<file path="config.mk">
export PLATFORM = asap7
export DESIGN_NAME = mul_ctrl
export DESIGN_NICKNAME = d
export VERILOG_FILES = /design/src/rtl/mul_ctrl.sv
export SDC_FILE = /design/constraint.sdc
export NUM_CORES = 1
export LEC_CHECK = 0
export BUFFER_PORTS_ARGS = -buffer_cell BUFx4_ASAP7_75t_R
export CAP_MARGIN = 10
export CORE_ASPECT_RATIO = 0.5
export CORE_MARGIN = 0.5
export CORE_UTILIZATION = 46
export CORNER = TC
export CTS_CLUSTER_SIZE = 12
export DETAILED_ROUTE_END_ITERATION = 6
export PLACE_DENSITY_LB_ADDON = 0.12
export SLEW_MARGIN = 20
export SYNTH_ARGS = -nofsm -noshare
export SYNTH_HDL_FRONTEND = slang
export SYNTH_SLANG_ARGS = --single-unit
</file>
<file path="constraint.sdc">
# times in ps, capacitances in fF
create_clock -name clock -period 290 [get_ports clock]
set_input_delay 43.5 -clock clock [delete_from_list [all_inputs] [get_ports clock]]
set_output_delay 43.5 -clock clock [all_outputs]
set_load 1 [all_outputs]
</file>
<file path="src/rtl/mul_ctrl.sv">
// ============================================================================
// Module   : mul_ctrl
// Purpose  : Issue/sequencing controller between EX and the radix-4 Booth
//            multiplier (muler): decode, issue, capture, respond, flush and
//            watchdog.
// Option   : MULCTL_ZERO_BYPASS_EN - zero operand answers without the muler.
// Revision : 1.0 - initial release
// ============================================================================
`default_nettype none

module mul_ctrl #(
  parameter int TIMEOUT_CYCLES = 63
) (
  input  logic        clock,
  input  logic        reset,
  input  logic        req_valid,
  output logic        req_ready,
  input  logic [2:0]  req_op,
  input  logic [63:0] req_src1,
  input  logic [63:0] req_src2,
  input  logic        flush,
  output logic        resp_valid,
  input  logic        resp_ready,
  output logic [63:0] resp_data,
  output logic        resp_err,
  output logic        busy,
  output logic        mul_in_valid,
  output logic        mul_flush,
  output logic        mul_mulw,
  output logic [1:0]  mul_signed,
  output logic [63:0] mul_multiplicand,
  output logic [63:0] mul_multiplier,
  input  logic        mul_out_ready,
  input  logic        mul_out_valid,
  input  logic [63:0] mul_result_hi,
  input  logic [63:0] mul_result_lo
);

  if ((TIMEOUT_CYCLES < 40) || (TIMEOUT_CYCLES > 255)) begin : g_param_check
    $error("mul_ctrl: TIMEOUT_CYCLES must be within 40..255");
  end

  localparam logic [2:0] ST_IDLE  = 3'd0;
  localparam logic [2:0] ST_ISSUE = 3'd1;
  localparam logic [2:0] ST_WAIT  = 3'd2;
  localparam logic [2:0] ST_DONE  = 3'd3;
  localparam logic [2:0] ST_DRAIN = 3'd4;

  localparam logic [2:0] OP_MUL    = 3'd0;
  localparam logic [2:0] OP_MULH   = 3'd1;
  localparam logic [2:0] OP_MULHSU = 3'd2;
  localparam logic [2:0] OP_MULHU  = 3'd3;
  localparam logic [2:0] OP_MULW   = 3'd4;

  localparam logic [7:0] C_CNT_LAST = 8'(TIMEOUT_CYCLES - 1);

  logic [2:0]  state_q, state_d;
  logic [2:0]  op_q, op_d;
  logic [63:0] src1_q, src1_d;
  logic [63:0] src2_q, src2_d;
  logic [7:0]  cnt_q, cnt_d;
  logic [63:0] resp_data_q, resp_data_d;
  logic        resp_err_q, resp_err_d;

  logic        accept;
  logic        op_reserved;
  logic        zero_src;
  logic        cnt_expired;
  logic [63:0] result_sel;

  assign accept      = req_valid & (state_q == ST_IDLE) & ~flush;
  assign op_reserved = (req_op > OP_MULW);
  assign cnt_expired = (cnt_q == C_CNT_LAST);

`ifdef MULCTL_ZERO_BYPASS_EN
  assign zero_src = (req_src1 == 64'd0) | (req_src2 == 64'd0);
`else
  assign zero_src = 1'b0;
`endif

  // Reserved ops never reach WAIT, so the default arm only serves the high-half ops.
  always_comb begin
    result_sel = mul_result_hi;
    case (op_q)
      OP_MUL:  result_sel = mul_result_lo;
      OP_MULW: result_sel = {{32{mul_result_lo[31]}}, mul_result_lo[31:0]};
      default: result_sel = mul_result_hi;
    endcase
  end

  always_ff @(posedge clock or negedge reset) begin
    if (!reset) begin
      state_q     <= ST_IDLE;
      op_q        <= 3'd0;
      src1_q      <= 64'd0;
      src2_q      <= 64'd0;
      cnt_q       <= 8'd0;
      resp_data_q <= 64'd0;
      resp_err_q  <= 1'b0;
    end else begin
      state_q     <= state_d;
      op_q        <= op_d;
      src1_q      <= src1_d;
      src2_q      <= src2_d;
      cnt_q       <= cnt_d;
      resp_data_q <= resp_data_d;
      resp_err_q  <= resp_err_d;
    end
  end

  always_comb begin
    state_d     = state_q;
    op_d        = op_q;
    src1_d      = src1_q;
    src2_d      = src2_q;
    cnt_d       = cnt_q;
    resp_data_d = resp_data_q;
    resp_err_d  = resp_err_q;
    case (state_q)
      ST_IDLE: begin
        if (accept) begin
          op_d        = req_op;
          src1_d      = req_src1;
          src2_d      = req_src2;
          resp_data_d = 64'd0;
          resp_err_d  = 1'b0;
          state_d     = (op_reserved | zero_src) ? ST_DONE : ST_ISSUE;
        end
      end
      ST_ISSUE: begin
        if (flush) begin
          state_d = ST_IDLE;
        end else if (mul_out_ready) begin
          state_d = ST_WAIT;
          cnt_d   = 8'd0;
        end
      end
      ST_WAIT: begin
        cnt_d = cnt_q + 8'd1;
        if (flush) begin
          // A result arriving with the flush closes the op; otherwise drain it.
          state_d = mul_out_valid ? ST_IDLE : ST_DRAIN;
          cnt_d   = 8'd0;
        end else if (mul_out_valid) begin
          state_d     = ST_DONE;
          resp_data_d = result_sel;
          resp_err_d  = 1'b0;
        end else if (cnt_expired) begin
          state_d     = ST_DONE;
          resp_data_d = 64'd0;
          resp_err_d  = 1'b1;
        end
      end
      ST_DONE: begin
        if (flush || resp_ready) begin
          state_d = ST_IDLE;
        end
      end
      ST_DRAIN: begin
        cnt_d = cnt_q + 8'd1;
        if (mul_out_valid || cnt_expired) begin
          state_d = ST_IDLE;
        end
      end
      default: state_d = ST_IDLE;
    endcase
  end

  always_comb begin
    req_ready        = (state_q == ST_IDLE) & ~flush;
    busy             = (state_q != ST_IDLE);
    resp_valid       = (state_q == ST_DONE);
    resp_err         = (state_q == ST_DONE) & resp_err_q;
    resp_data        = (state_q == ST_DONE) ? resp_data_q : 64'd0;
    mul_in_valid     = (state_q == ST_ISSUE) & mul_out_ready & ~flush;
    mul_flush        = (state_q == ST_WAIT) & ~mul_out_valid & (flush | cnt_expired);
    mul_mulw         = (op_q == OP_MULW);
    mul_multiplicand = src1_q;
    mul_multiplier   = src2_q;
    mul_signed       = 2'b00;
    case (op_q)
      OP_MULH:   mul_signed = 2'b11;
      OP_MULHSU: mul_signed = 2'b10;
      default:   mul_signed = 2'b00;
    endcase
  end

endmodule

`default_nettype wire

</file>
==> summary.md <==
| Metric | Value |
|---|---|
| Status | complete, but fails checks |
| Failing checks | negative setup slack |
| Nets | 2462 |
| CP Cell Sequence | BUFx6f -> BUFx6f -> OR3x2 -> BUFx6f -> BUFx12f -> BUFx12f -> NOR2x2 -> BUFx6f |
| DR vias | 16.31k |
| Share of cells above drive strength 1 | 0.5310 |
| Mapped Cells | 1163 |
| P_sw | 2.299 mW |
| Avg WL per Cell | 2.524 um |
| Most frequent cells after synthesis | AO21x1 (223), DFFASRHQNx1 (207), NOR2x1 (200) |
| Final ANT Viol Nets | 0 |
| Non-Filler Instances | 2317 |
| Hold Crit Class | input port to flop |
| Syn. warnings | 1 |
| Mapped Area | 157.5 sq um |
| Total CTS buffers | 21 |
| Setup crit end kind | output port |
| Initial DRC count | 411 |
| Initial Utilization | 0.4660 |
| WP data required | 247 ps |
| CP Data Arrival Time | 328 ps |
| DIE HEIGHT | 14.09 um |
| Max stage delay on crit path | 64 ps |
| Max Freq | 2.695 GHz |
| DRC violations left | 0 |
| Comb pwr share | 0.581 |
| Largest net degree at the start of global routing | 63 |
| Die Width | 27.17 um |
| Crit-path most repeated cell | BUFx6f |
| Synthesized area per cell | 0.1354 sq um |
| FFs w/ async S/R, synth | 1.000 |
| Leakage | 263.2 nW |
| Max VDD drop | 7.153 mV |
| Least-Margin Pin Slew | 150.7 ps |
| Total GRT Usage | 0.1558 |
| # H-tree levels | 1 |
| Num Clock Sinks | 207 |
| Most instantiated library cell after synthesis | AO21x1 |
| Die area | 382.7 sq um |
| Tmin final | 371.1 ps |
| Detail Placement HPWL | 3044 um |
| Switching share of power | 0.3718 |
| Worst Skew | 9.086 ps |
| Max Transition Viols Final | 0 |
| CP max FO | 5 |
| Clock network power share | 0.132 |
| P_int | 3.884 mW |
| Top FF cell, synth | DFFASRHQNx1 |
| Unrepaired setup endpoints after global routing | yes |
| # rows | 48 |
| Synth area leader | DFFASRHQNx1 |
| Vias in the first global route | 15.04k |
| Setup slack after layout | -81.07 ps |
| Critical path class | flop to output port |
| CP startpoint kind | flop |
| Final hold vios | 0 |
| Drt pass-1 iters | 4 |
| IO buf count | 466 |
| Post-Place Cells | 1923 |
| Yosys top cell area share | 0.4981 |
| Final setup violation count | 279 |
| Fill count | 1296 |
| CTS clk-pin slew, worst paths | 12 ps |
| First-pass GRT wire length | 7595 um |
| Worst skew pair latency | 90 ps |
| CTS tree | done |
| Register area share after synthesis | 0.4981 |
| Root Buffer Master | BUFx8 |
| #FFs+latches synth | 207 |
| Slew HR | 0.5292 |
| Total length of routed M3 wires | 3055 um |
| PD cells | 22380 nW/um^2 |
| Gr ovfl total | 0 |
| Area of the core | 338.0 sq um |
| Slowest stage cell on the critical path | DFFASRHQNx1 |
| M2 Wirelength | 1605 um |
| Final wirelength | 5847 um |
| Synth cell types | 29 |
| # IOs | 467 |
| Total of max-cap violations | 0 |
| RD Place Congestion | 0.5745 |
| Syn-to-layout area delta | 75.39% |
| DR WL M4 | 805 um |
| Worst slack at placement | -21.55 ps |
| Flop pwr share | 0.287 |
| Drt via density | 7.041 |
| Area contributors post-synth | DFFASRHQNx1 (50%), AO21x1 (12%), NOR2x1 (11%) |
| Final cycle utilization of the critical path | 1.280 |
| CTS max path bufs | 3 |
| ANT cells | 0 |
[power groups by stage]
stage          combinational (mW)  clock, mW  sequential (mW)
3_3_place_gp                 2.48          0             1.66
4_1_cts                      3.14      0.801             1.67
2_1_floorplan                1.72          0             1.62
3_5_place_dp                 2.51          0             1.66
6_report                     3.59      0.813             1.77
5_1_grt                      3.69      0.836             1.79
[path summary, 6_finish.rpt]
check | startpoint | end | slack, ps | cells past startpoint
setup / recovery | state_q[1] | resp_data[1] | -81 | 8
hold / removal | req_src1[57] | mul_multiplicand[57] | 1 | 3
setup reg to reg | state_q[1] | resp_data_q[24] | -80 | 11
hold reg to reg | resp_data_q[4] | resp_data_q[4] | 62 | 1
max in group asynchronous | reset | mul_multiplicand[24] | 211 | 4
min in group asynchronous | reset | state_q[0] | 11 | 4
[sequential cells by signal, summed over array words and instances, names as in the netlist]
register,cells
mul_multiplicand,64
state_q,3
op_q,3
mul_multiplier,64
cnt_q,8
resp_data_q,64
resp_err_q,1
[cell type report]
class / count / area, sq um / share of cell area
clock buffer: 21 / 6.299 / 0.02280
clock inverter: 2 / 0.4957 / 0.001794
inverter: 174 / 7.698 / 0.02786
multi-input combinational: 693 / 72.89 / 0.2638
sequential: 207 / 78.47 / 0.2840
tap: 121 / 3.528 / 0.01277
tie: 207 / 9.054 / 0.03277
timing repair buffer: 892 / 97.85 / 0.3542
[layout by cell type (no fill, tap or decap), drive strengths merged]
cell type	count
AND4	2
AO22	2
TIEHI	207
OA21	37
BUF	913
AND3	40
CKINVDC	1
AND5	1
INV	175
OR3	38
NAND2	39
OA211	37
AOI21	1
AOI211	2
AO221	1
XOR2	2
NOR3	1
DFFASRHQN	207
AO32	1
AO21	233
OR5	1
NOR2	200
XNOR2	3
OR2	5
OAI21	37
AND2	10
[metrics by stage]
step | hold WS, ps | TNS [ps] | power, mW | cell area, sq um | utilization
after floorplan | 22.34 | -358.1 | 3.343 | 167.0 | -
after global placement | 53.71 | -782.3 | 4.137 | 217.4 | 0.6432
after detailed placement | 54.38 | -1068 | 4.171 | 217.4 | 0.6432
after CTS | 0.04667 | -12661 | 5.615 | 260.5 | 0.7707
after global routing | -1.183 | -17229 | 6.321 | 276.3 | 0.8173
final | 1.338 | -15270 | 6.183 | 276.3 | 0.8173
[per-layer routing]
metal	up-vias	global-route usage	share of wire
M1	5568	-	-
M2	8583	0.3138	0.27
M3	1694	0.3450	0.52
M4	469	0.04962	0.14
M5	0	0.05016	0.065
M6	0	0	0
M7	-	0	0
[worst max-delay path, delay by kind of cell, from the launching register on]
kind | cells | cell delay [ps]
buf+inv | 6 | 120
simple gates | 2 | 49
flops | 1 | 64
[kinds of logic after synthesis]
family | Yosys count | share of synthesized area
and+or+nand+nor | 336 | 0.1876
AOI/OAI and AO/OA | 351 | 0.2154
buffers and inverters | 263 | 0.09348
DFF | 207 | 0.4981
other | 1 | 0.0002777
xor gates and xnor gates | 5 | 0.005091
[timing repair]
action,in CTS,in global routing
gates cloned,44,22
setup buffers,34,21
hold buffers,237,19
resized for setup,272,211
setup endpoints to repair,254,279
endpoints found under the hold margin,161,19
pin swaps,14,38
(Power assumes the default switching activity.)
